### config.mk
export PLATFORM = ihp-sg13g2
export DESIGN_NAME = mole_judge
export DESIGN_NICKNAME = d
export VERILOG_FILES = /design/src/rtl/mole_judge.sv
export SDC_FILE = /design/constraint.sdc
export NUM_CORES = 1
export LEC_CHECK = 0
export BUFFER_PORTS_ARGS = -buffer_cell sg13g2_buf_4
export CAP_MARGIN = 20
export CELL_PAD_IN_SITES_DETAIL_PLACEMENT = 0
export CELL_PAD_IN_SITES_GLOBAL_PLACEMENT = 2
export CORE_ASPECT_RATIO = 1.75
export CORE_MARGIN = 25
export CORE_UTILIZATION = 30
export DETAILED_ROUTE_END_ITERATION = 6
export PLACE_DENSITY = 0.73
export SLEW_MARGIN = 20
export SYNTH_ARGS = -nofsm -noshare
export SYNTH_HDL_FRONTEND = slang
export SYNTH_SLANG_ARGS = --single-unit
### constraint.sdc
create_clock -name clk -period 1.2 [get_ports clk]
set_input_delay 0 -clock clk [delete_from_list [all_inputs] [get_ports clk]]
set_output_delay 0 -clock clk [all_outputs]
set_load 0.01 [all_outputs]
### src/rtl/mole_judge.sv
// Two-hole whack-a-mole judge: lights one hole per round, grades debounced presses, keeps BCD score and misses.
// Optional feature macro MOLE_SPEEDUP_EN shrinks the show window by one tick every 10 hits (floor 4).
module mole_judge #(
    parameter int SHOW_TICKS = 20,
    parameter int ROUNDS     = 30
) (
    input  logic       clk,
    input  logic       clr,
    input  logic [1:0] button_d,
    input  logic       start,
    output logic [1:0] mole_led,
    output logic       hit,
    output logic [7:0] score,
    output logic [3:0] miss_cnt,
    output logic       game_over
);

    typedef enum logic [2:0] {
        ST_IDLE,
        ST_SHOW,
        ST_HIT,
        ST_MISS,
        ST_GAP,
        ST_OVER
    } state_t;

    localparam logic [7:0] SHOW_TICKS_W = 8'(SHOW_TICKS);
    localparam logic [7:0] LAST_ROUND   = 8'(ROUNDS - 1);
    localparam logic [3:0] LFSR_SEED    = 4'b1001;

    state_t     state_reg;
    state_t     state_next;
    logic [1:0] prev_button_reg;
    logic       prev_start_reg;
    logic [3:0] lfsr_reg;
    logic [7:0] timer_reg;
    logic [7:0] round_reg;
    logic [7:0] score_reg;
    logic [3:0] miss_reg;

    logic [1:0] button_rise;
    logic       start_rise;
    logic [1:0] lit_onehot;
    logic       correct_rise;
    logic       wrong_rise;
    logic       timeout;
    logic       game_start;
    logic       enter_hit;
    logic       enter_miss;
    logic [7:0] window;
    logic [7:0] score_inc;
    logic [3:0] lfsr_next;

    genvar gi;
    generate
        for (gi = 0; gi < 2; gi++) begin : g_rise
            assign button_rise[gi] = button_d[gi] & ~prev_button_reg[gi];
        end
    endgenerate

    assign start_rise   = start & ~prev_start_reg;
    assign lit_onehot   = lfsr_reg[0] ? 2'b10 : 2'b01;
    // A double press never equals the one-hot lit pattern, so it grades as wrong.
    assign correct_rise = (button_rise == lit_onehot);
    assign wrong_rise   = (button_rise != 2'b00) && !correct_rise;
    assign timeout      = (timer_reg == (window - 8'd1));
    assign game_start   = ((state_reg == ST_IDLE) || (state_reg == ST_OVER)) && start_rise;
    assign enter_hit    = (state_reg == ST_SHOW) && (state_next == ST_HIT);
    assign enter_miss   = (state_reg == ST_SHOW) && (state_next == ST_MISS);
    assign lfsr_next    = {lfsr_reg[2:0], lfsr_reg[3] ^ lfsr_reg[2]};

    // Packed BCD increment that holds at 99.
    always_comb begin
        score_inc = score_reg;
        if (score_reg != 8'h99) begin
            if (score_reg[3:0] == 4'd9) begin
                score_inc = {score_reg[7:4] + 4'd1, 4'd0};
            end else begin
                score_inc = {score_reg[7:4], score_reg[3:0] + 4'd1};
            end
        end
    end

`ifdef MOLE_SPEEDUP_EN
    localparam logic [7:0] MIN_WINDOW = 8'd4;
    logic [7:0] window_reg;

    // Units digit wrapping to zero marks every 10th hit of the game.
    always_ff @(posedge clk or negedge clr) begin
        if (!clr) begin
            window_reg <= SHOW_TICKS_W;
        end else if (game_start) begin
            window_reg <= SHOW_TICKS_W;
        end else if (enter_hit && (score_inc[3:0] == 4'd0) && (window_reg > MIN_WINDOW)) begin
            window_reg <= window_reg - 8'd1;
        end
    end

    assign window = window_reg;
`else
    assign window = SHOW_TICKS_W;
`endif

    always_ff @(posedge clk or negedge clr) begin
        if (!clr) begin
            state_reg <= ST_IDLE;
        end else begin
            state_reg <= state_next;
        end
    end

    always_comb begin
        state_next = state_reg;
        case (state_reg)
            ST_IDLE: begin
                if (start_rise) state_next = ST_SHOW;
            end
            ST_SHOW: begin
                if (correct_rise) begin
                    state_next = ST_HIT;
                end else if (wrong_rise || timeout) begin
                    state_next = ST_MISS;
                end
            end
            ST_HIT:  state_next = ST_GAP;
            ST_MISS: state_next = ST_GAP;
            ST_GAP: begin
                if (round_reg == LAST_ROUND) begin
                    state_next = ST_OVER;
                end else begin
                    state_next = ST_SHOW;
                end
            end
            ST_OVER: begin
                if (start_rise) state_next = ST_SHOW;
            end
            default: state_next = ST_IDLE;
        endcase
    end

    always_comb begin
        mole_led  = 2'b00;
        hit       = 1'b0;
        game_over = 1'b0;
        case (state_reg)
            ST_SHOW: mole_led  = lit_onehot;
            ST_HIT:  hit       = 1'b1;
            ST_OVER: game_over = 1'b1;
            default: ;
        endcase
    end

    // Round bookkeeping; edge-detect history updates every cycle regardless of state.
    always_ff @(posedge clk or negedge clr) begin
        if (!clr) begin
            prev_button_reg <= 2'b00;
            prev_start_reg  <= 1'b0;
            lfsr_reg        <= LFSR_SEED;
            timer_reg       <= 8'd0;
            round_reg       <= 8'd0;
            score_reg       <= 8'h00;
            miss_reg        <= 4'd0;
        end else begin
            prev_button_reg <= button_d;
            prev_start_reg  <= start;
            if (game_start) begin
                timer_reg <= 8'd0;
                round_reg <= 8'd0;
                score_reg <= 8'h00;
                miss_reg  <= 4'd0;
            end
            if (state_reg == ST_SHOW) begin
                timer_reg <= timer_reg + 8'd1;
            end
            if (enter_hit) begin
                score_reg <= score_inc;
            end
            if (enter_miss && (miss_reg != 4'hF)) begin
                miss_reg <= miss_reg + 4'd1;
            end
            if (state_reg == ST_GAP) begin
                lfsr_reg  <= lfsr_next;
                round_reg <= round_reg + 8'd1;
                timer_reg <= 8'd0;
            end
        end
    end

    assign score    = score_reg;
    assign miss_cnt = miss_reg;

endmodule

==> results of run 1 <==
## per-stage QoR
stage / power, mW / setup TNS, ps
detailed placement: 3.485 / -131.5
floorplan: 2.951 / 0
global route: 4.653 / -163.8
finish: 4.406 / 0
global placement: 3.482 / -155.8
CTS: 4.416 / 0
## how the worst max path moves through the flow
| stage | from | to | slack [ps] | cells past startpoint |
|---|---|---|---|---|
| after floorplan | state_reg[0] | score[5] | 120 | 6 |
| after global placement | timer_reg[0] | timer_reg[6] | -100 | 5 |
| after detailed placement | timer_reg[0] | timer_reg[7] | -70 | 5 |
| after CTS | button_d[1] | score[6] | 30 | 8 |
| after global routing | timer_reg[3] | miss_cnt[3] | -50 | 7 |
| final | timer_reg[1] | timer_reg[6] | 50 | 5 |
## routing by layer
metal | vias up | routed length [um] | share of wire (%) | track usage, %
Metal4 | 2 | 72 | 1.0 | 0
Metal3 | 18 | 2669 | 38 | 5.269
Metal1 | 923 | - | - | -
Metal5 | - | 0 | 0 | 0
Metal2 | 758 | 4215 | 61 | 10.88
## logic make-up (layout without fill, tap and decap cells)
logic type,Yosys count,in the layout,synth area share (%)
multiplexers,9,9,4.502
buffers and inverters,19,87,3.902
flip-flops,38,38,51.33
XOR/XNOR,9,9,3.602
AO/OA/AOI/OAI,46,46,12.30
AND/OR/NAND/NOR,95,95,24.36
## timing repair
action	in CTS	in global routing
gates resized for setup	1	9
endpoints found under the hold margin	3	0
setup buffers	1	8
hold buffers	3	0
setup endpoints to repair	3	13
pin swaps	1	12
## power by group through the flow
| stage | combinational (mW) | sequential (mW) | clock [mW] |
|---|---|---|---|
| after detailed placement | 1.15 | 2.34 | 0 |
| final | 1.18 | 2.33 | 0.900 |
| after global placement | 1.15 | 2.33 | 0 |
| after CTS | 1.17 | 2.32 | 0.927 |
| after floorplan | 0.615 | 2.34 | 0 |
| after global routing | 1.32 | 2.36 | 0.980 |
## cell usage in the layout, fill, tap and decap left out, drive strengths merged
| cell | count |
|---|---|
| a21o | 5 |
| a21oi | 12 |
| a221oi | 1 |
| a22oi | 3 |
| and2 | 9 |
| and3 | 2 |
| buf | 70 |
| dfrbpq | 38 |
| dlygate4sd3 | 3 |
| inv | 14 |
| mux2 | 9 |
| nand2 | 20 |
| nand2b | 3 |
| nand3 | 11 |
| nand3b | 5 |
| nand4 | 9 |
| nor2 | 18 |
| nor2b | 4 |
| nor3 | 10 |
| nor4 | 2 |
| o21ai | 25 |
| or3 | 2 |
| xnor2 | 4 |
| xor2 | 5 |
## Yosys cell counts, drive strengths merged, types with 2 or more instances
master / number
a21o: 5
dfrbpq: 38
mux2: 9
inv: 12
a21oi: 12
nor3: 10
nor4: 2
nor2: 18
and2: 9
and3: 2
xnor2: 4
nor2b: 4
or3: 2
o21ai: 25
xor2: 5
nand3: 11
nand4: 9
nand3b: 5
a22oi: 3
nand2b: 3
nand2: 20
buf: 7
## cell type report
type	instances	area [um^2]
fillers	759	7377
flip-flops and latches	38	1867
multi-input cells	159	1660
repair buffers	64	660.4
clock buffers	9	212.3
inverters	12	70.76
clock inverters	2	10.89
## worst max-delay path: stages, from the launching register on
cell and delay [ps]:
dfrbpq_1 210, nand4_1 200, nor4_2 260, nand3_1 170
xor2_1 130, nor2_1 60
==> metrics.txt, run 1 <==
largest net degree at the start of global routing 9; later-pin clock latency in the skew report 170 ps; setup slack at placement -72.46 ps; register bit total from synthesis 38; Final period util 95.70%; final hold vios 0; Comb pwr share 26.8%; num ports 21; Net Switching 1.151 mW; max-fanout violation count 0; share of cells above drive strength 1 17.61%; crit-path max FO 4; Mapped Area 0.003627 mm^2; max cap viols 0; share of the synthesized area in the top cell type 51.33%; leakage power 483.4 nW; clock share of power 20.4%; H-Tree Depth 3; r2r endpoint timer_reg[6]; Setup CP Type reg2reg; sequential share of the synthesized area 51.33%; via count of the first global-routing pass 1722; crit path launch type flip-flop; nets 289; Synth area leaders dfrbpq_1, o21ai_1, mux2_1; Total Routing Usage GR 3.886%; Reg power frac 52.8%; total wire length 6958 um; transition time of the tightest slew-check pin 267.1 ps; antenna violations before repair 0; ys flop type dfrbpq_1; CTS buffer count 9; drt pass-1 iters 4; WL/cell 24.50 um; CTS tree built; RD Place Congestion 0.4799; Setup crit end kind flip-flop; Worst Skew 3.141 ps; Max IR drop VDD 3.342 mV; drt initial violations 60; grt ovf 0; status complete, no violations; worst setup margin 51.64 ps; Worst R2R Setup Slack 50 ps; DR vias 1701; max-slew violations 0; Register-to-Register Path Depth 5; synth warn 1; Final Core Density 37.79%; final setup fails 0; Sw Share 26.13%; Die X 133.1 um; remaining antenna violation count 0; RR Startpoint timer_reg[1]; Synth cell types 30; routed vias/inst 5.989; P per Cell Area 983.1 mW/mm^2; Area Overhead vs Synth 23.56%; clock-pin slew on the worst setup and hold paths 30 ps; Port Buffers 20; ant diodes 0; post-route cell area 0.004482 mm^2; post-DP HPWL 5294 um; crit path time final 1148 ps; dominant cell type by area after synthesis dfrbpq_1; Critical Path RT 1250 ps; Placed Area 0.004111 mm^2; clk sinks 38; cell row count 38; non-filler cells in the finished layout 284; Internal 3.254 mW; initial core utilization 30.58%; n_taps 0; Synthesized Nets 221; clk buf depth 2; Die Area 0.02602 mm^2; Post-Syn Instances 216; core area 0.01186 mm^2; Root Buffer buf_8; Worst Hold Class in2async; Inst Count DP 262; Die H 195.5 um; first-pass GRT wire length 11100 um; Slew HR 89.35%; maximum clock rate 0.8708 GHz; synthesized area per cell 16.79 um^2; DRC 0; Worst Hold Slack 43.77 ps; RSZ-0062 raised after global routing true; CP arrival 1200 ps
Power figures use the tool's default switching activity.
==> inputs of run 2 (changes only) <==
==> constraint.sdc (replaced) <==
create_clock -name clk -period 1.27 [get_ports clk]
set_input_delay 0 -clock clk [delete_from_list [all_inputs] [get_ports clk]]
set_output_delay 0 -clock clk [all_outputs]
set_load 0.01 [all_outputs]
==> run 2 against run 1 <==
Critical path depth stayed put. Clock power is 5.9% lower. Clock skew is 0.97 ps lower. Sequential share of layout area is 0.75 points higher. Total power is 7.7% lower. Global-route usage is 0.13 points lower. Routed wire length is 3.1% lower. Fmax is 3.2% lower. Sequential cell count stayed put. Utilization is 0.78 points lower. Largest power group unchanged. Setup slack better by 32 ps. Sequential power is 6% lower.
==> metrics.txt, run 2 (same netlist as run 1, synthesis figures left out) <==
CTS buffer count 9 (unchanged); remaining antenna violation count 0 (unchanged); Fill cells 783 (+3.2%); later-pin clock latency in the skew report 170 ps (about the same); worst setup margin 83.37 ps (+31.74 ps); total wire length 6740 um (-3.1%); Worst Hold Slack 48.68 ps (+4.912 ps); RD Place Congestion 0.4782 (-0.35%); Die H 195.5 um (unchanged); max-fanout violation count 0 (unchanged); largest net degree at the start of global routing 9 (unchanged); antenna violations before repair 0 (unchanged); Slew HR 82.35% (-7.0 points); Total Routing Usage GR 3.760% (-0.13 points); cell row count 38 (unchanged); via count of the first global-routing pass 1618 (-6.0%); share of cells above drive strength 1 16.79% (-0.82 points); drt pass-1 iters 4 (unchanged); CP bufs+invs 0 (unchanged); nets 279 (-3.5%); n_taps 0 (unchanged); Die X 133.1 um (unchanged); CP arrival 1230 ps (+30 ps); RSZ-0062 raised after global routing false; Root Buffer buf_8; DRC 0 (unchanged); Cell Chain, Critical Path xor2_1 > nor3_1 > nor3_1 > a21oi_1 > o21ai_1; Final period util 93.44% (-2.3 points); status complete, no violations; Max IR drop VDD 4.793 mV (+43%); crit path launch type flip-flop; Worst Hold Class in2async; WL/cell 24.60 um (+0.40%); most common cell after layout, fill and taps aside dfrbpq_1; Port Buffers 20 (unchanged); H-Tree Depth 3 (unchanged); Area Overhead vs Synth 21.01%; final hold vios 0 (unchanged); Final Core Density 37.01% (-0.78 points); register area 0.001862 mm^2 (-0.29%); multi-input logic area 0.001642 mm^2 (-1.1%); Setup CP Type reg2reg; Placed Area 0.004064 mm^2 (-1.1%); post-DP HPWL 5249 um (-0.84%); final setup fails 0 (unchanged); most frequent cells in the layout dfrbpq_1, o21ai_1, buf_1, nand2_1, buf_4; DR vias 1671 (-1.8%); slowest stage delay, CP 380 ps (+120 ps); first-pass GRT wire length 10560 um (-4.9%); max-slew violations 0 (unchanged); max cap viols 0 (unchanged); crit-path most repeated cell nor3_1; setup slack at placement 35.03 ps (+107.5 ps); clk buf depth 2 (unchanged); grt ovf 0 (unchanged); post-route cell area 0.004389 mm^2 (-2.1%); Worst Skew 2.169 ps (-0.9724 ps); crit path time final 1187 ps (+38.26 ps); crit-path max FO 6 (+2); maximum clock rate 0.8427 GHz (-3.2%); transition time of the tightest slew-check pin 442.5 ps (+175.4 ps); ant diodes 0 (unchanged); CP max stage cell nor3_1; Crit path max-delay family simple AND/OR/NAND/NOR gates; drt initial violations 95 (+58%); Critical Path RT 1310 ps (+60 ps); Die Area 0.02602 mm^2 (unchanged); leakage power 484.6 nW (+0.26%); Setup TNS 0 ps (unchanged); initial core utilization 30.58% (unchanged); clk sinks 38 (unchanged); P per Cell Area 926.8 mW/mm^2 (-5.7%); core area 0.01186 mm^2 (unchanged); routed vias/inst 6.099 (+1.8%); clock-pin slew on the worst setup and hold paths 30 ps (about the same); CTS tree built; Setup crit end kind flip-flop; num ports 21 (unchanged)
run 2: per-layer routing:
layer	track usage (%)	wire [um]	vias to the layer above
Metal1	-	-	910
Metal5	0	0	-
Metal2	10.88	4177	743
Metal4	0	40	0
Metal3	4.818	2522	18
run 2: power by group:
part	internal, mW	total [mW]	switching, mW
clock	0.524	0.847	0.323
sequential	2.01	2.20	0.193
combinational	0.474	1.02	0.543
run 2: timing repair:
action                     4_1_cts  5_1_grt
hold buffers                     3        0
setup buffers                    0        4
setup endpoints to repair        0        8
gates resized for setup          0        5
hold endpoints to repair         3        0
run 2: path summary, 6_finish.rpt:
check / start / end / slack (ps) / cells past startpoint
worst max-delay path: state_reg[0] / timer_reg[5] / 80 / 5
min in group clk: button_d[0] / state_reg[1] / 130 / 4
worst min register to register: lfsr_reg[1] / lfsr_reg[1] / 290 / 2
worst min-delay path: clr / miss_cnt[3] / 50 / 1
max in group asynchronous: clr / timer_reg[1] / 820 / 3
worst max register to register: state_reg[0] / timer_reg[5] / 80 / 5
run 2: per-stage QoR:
step	std cells	power [mW]
global route	274	4.291
floorplan	216	2.788
finish	274	4.068
CTS	270	4.087
detailed placement	256	3.226
global placement	256	3.221
run 2: cell type report:
cell class | count | share of cell area [%]
clock inverters | 2 | 0.2480
inverters | 12 | 1.612
repair buffers | 54 | 13.48
multi-input cells | 159 | 37.41
flip-flops and latches | 38 | 42.41
clock buffers | 9 | 4.837
run 2: worst register-to-register path, stage delays in order, from the launching register on:
cell and delay (ps):
dfrbpq_1 220, xor2_1 150, nor3_1 90, nor3_1 380
a21oi_1 110, o21ai_1 110
==> inputs of run 3 (changes only) <==
--- a/config.mk
+++ b/config.mk
@@ -10,7 +10,7 @@
 export CELL_PAD_IN_SITES_DETAIL_PLACEMENT = 0
 export CELL_PAD_IN_SITES_GLOBAL_PLACEMENT = 2
 export CORE_ASPECT_RATIO = 1.75
-export CORE_MARGIN = 25
+export CORE_MARGIN = 20
 export CORE_UTILIZATION = 30
 export DETAILED_ROUTE_END_ITERATION = 6
 export PLACE_DENSITY = 0.73
==> run 3 against run 2 <==
Critical path depth grew 2. Highest routed layer unchanged. Critical endpoint is now timer_reg[6]. Combinational power barely moved. Cell count increased by 0.73%. Largest cell class unchanged. Sequential share of layout area about the same. Largest power group unchanged. Clock-buffer cell count unchanged. Clock power up 0.6%. Sequential power about the same.
==> metrics.txt, run 3 (same netlist as run 1, synthesis figures left out) <==
ant diodes 0 (unchanged); CTS buffer count 9 (unchanged); WL/cell 24.91 um (+1.2%); Internal 3.016 mW (+0.27%); worst setup margin 92.02 ps (+8.650 ps); Setup crit end kind flip-flop; n_taps 0 (unchanged); Root Buffer buf_8; Worst Hold Slack 44.19 ps (-4.490 ps); Metal3 routed WL 2546 um (+0.95%); slowest stage delay, CP 200 ps (-180 ps); CP arrival 1230 ps (about the same); max-slew violations 0 (unchanged); crit-path max FO 6 (unchanged); Total Routing Usage GR 4.445% (+0.69 points); grt ovf 0 (unchanged); Worst Skew 2.405 ps (+0.2360 ps); share of cells above drive strength 1 15.94% (-0.85 points); nets 281 (+0.72%); via count of the first global-routing pass 1693 (+4.6%); Crit path max-delay family simple AND/OR/NAND/NOR gates; final hold vios 0 (unchanged); clk buf depth 2 (unchanged); Sw Share 26.18% (+0.14 points); initial core utilization 31.41% (+0.83 points); final setup fails 0 (unchanged); largest net degree at the start of global routing 9 (unchanged); RD Place Congestion 0.5039 (+5.4%); clock share of power 20.8% (about the same); H-Tree Depth 3 (unchanged); most common cell after layout, fill and taps aside dfrbpq_1; Slew HR 89.43% (+7.1 points); CP max stage cell dfrbpq_1; Port Buffers 20 (unchanged); Die H 185.5 um (-5.1%); GRT Max-Usage Layer Metal2; Metal2 WL 4194 um (+0.41%); max-fanout violation count 0 (unchanged); clk sinks 38 (unchanged); GR Layer Usage Metal2 12.95% (+2.1 points); remaining antenna violation count 0 (unchanged); antenna violations before repair 0 (unchanged); total wire length 6874 um (+2.0%); Cell Chain, Critical Path buf_1 > nand4_1 > buf_2 > nor4_2 > nand3_1 > xor2_1 > nor2_1; later-pin clock latency in the skew report 180 ps (about the same); maximum clock rate 0.8489 GHz (+0.73%); DR vias 1675 (+0.24%); drt pass-1 iters 4 (unchanged); Final Power 4.086 mW (+0.46%); Max IR drop VDD 21.06 mV (+340%); max cap viols 0 (unchanged); Die X 123.1 um (-7.5%); post-DP HPWL 5247 um (about the same); Net Switching 1.070 mW (+1.0%); clock-pin slew on the worst setup and hold paths 30 ps (about the same); CP bufs+invs 2 (+2); drt initial violations 89 (-6.3%); cell row count 37 (-2.6%); num ports 21 (unchanged); Setup CP Type reg2reg; Area Overhead vs Synth 21.11% (about the same); first-pass GRT wire length 10920 um (+3.4%); Critical Path RT 1320 ps (about the same); Metal4 wire len 133 um (+230%); non-filler cells in the finished layout 276 (+0.73%); core area 0.01155 mm^2 (-2.6%); setup slack at placement 1.828 ps (-33.20 ps); Reg power frac 54.0% (-0.2 points); Worst Hold Class in2async; crit path launch type flip-flop; routed vias/inst 6.069 (-0.49%); CTS tree built; Comb pwr share 25.1% (about the same); DRC 0 (unchanged); Die Area 0.02283 mm^2 (-12%); P per Cell Area 930.2 mW/mm^2 (+0.37%); most frequent cells in the layout dfrbpq_1, buf_1, o21ai_1, buf_4, nand2_1; transition time of the tightest slew-check pin 265.0 ps (-177.5 ps); Final period util 92.75% (-0.68 points); Inst Count DP 256 (unchanged); status complete, no violations; GRT Metal4 Usage 0% (unchanged); GR Layer Usage Metal3 5.856% (+1.0 points); crit path time final 1178 ps (-8.650 ps); leakage power 464.6 nW (-4.1%)
[run 3: cell types whose count changed in the layout (fill, tap and decap cells not counted), sizes merged]
cell	change
buf	+2
[run 3: per-stage QoR]
step | util, % | TNS (ps) | instance area, um^2
after floorplan | - | 0 | 3627
after global placement | 35.12 | 0 | 4055
after detailed placement | 35.12 | 0 | 4055
after CTS | 37.57 | 0 | 4338
after global routing | 38.04 | -12.71 | 4393
final | 38.04 | 0 | 4393
[run 3: worst paths after layout]
kind / startpoint / to / slack, ps / cells past startpoint
worst max register to register: timer_reg[2] / timer_reg[6] / 90 / 7
worst min register to register: lfsr_reg[1] / lfsr_reg[1] / 290 / 2
worst max-delay path: timer_reg[2] / timer_reg[6] / 90 / 7
max in group asynchronous: clr / lfsr_reg[0] / 800 / 3
min in group clk: button_d[0] / state_reg[1] / 120 / 4
worst min-delay path: clr / state_reg[1] / 40 / 1
[run 3: power groups by stage]
stage | clock (mW) | combinational [mW] | sequential [mW]
5_1_grt | 0.930 | 1.15 | 2.24
3_5_place_dp | 0 | 1.00 | 2.23
4_1_cts | 0.871 | 1.02 | 2.21
3_3_place_gp | 0 | 1.00 | 2.23
6_report | 0.852 | 1.03 | 2.21
2_1_floorplan | 0 | 0.581 | 2.21
[run 3: repair_timing]
action | in CTS | in global routing
setup endpoints to repair | 2 | 10
pin swaps | 0 | 2
hold buffers | 3 | 0
setup buffers | 0 | 6
gates resized for setup | 1 | 1
hold endpoints to repair | 3 | 0
[run 3: layer usage]
layer | up-vias | share of wire [%]
Metal4 | 0 | 1.9
Metal1 | 905 | -
Metal2 | 750 | 61
Metal3 | 20 | 37
Metal5 | - | 0
[run 3: cell type report]
type,count,area [um^2]
fill,764,7154
sequential,38,1862
multi-input combinational,159,1642
timing repair buffer,56,595.1
clock buffer,9,212.3
inverter,12,70.76
clock inverter,2,10.89
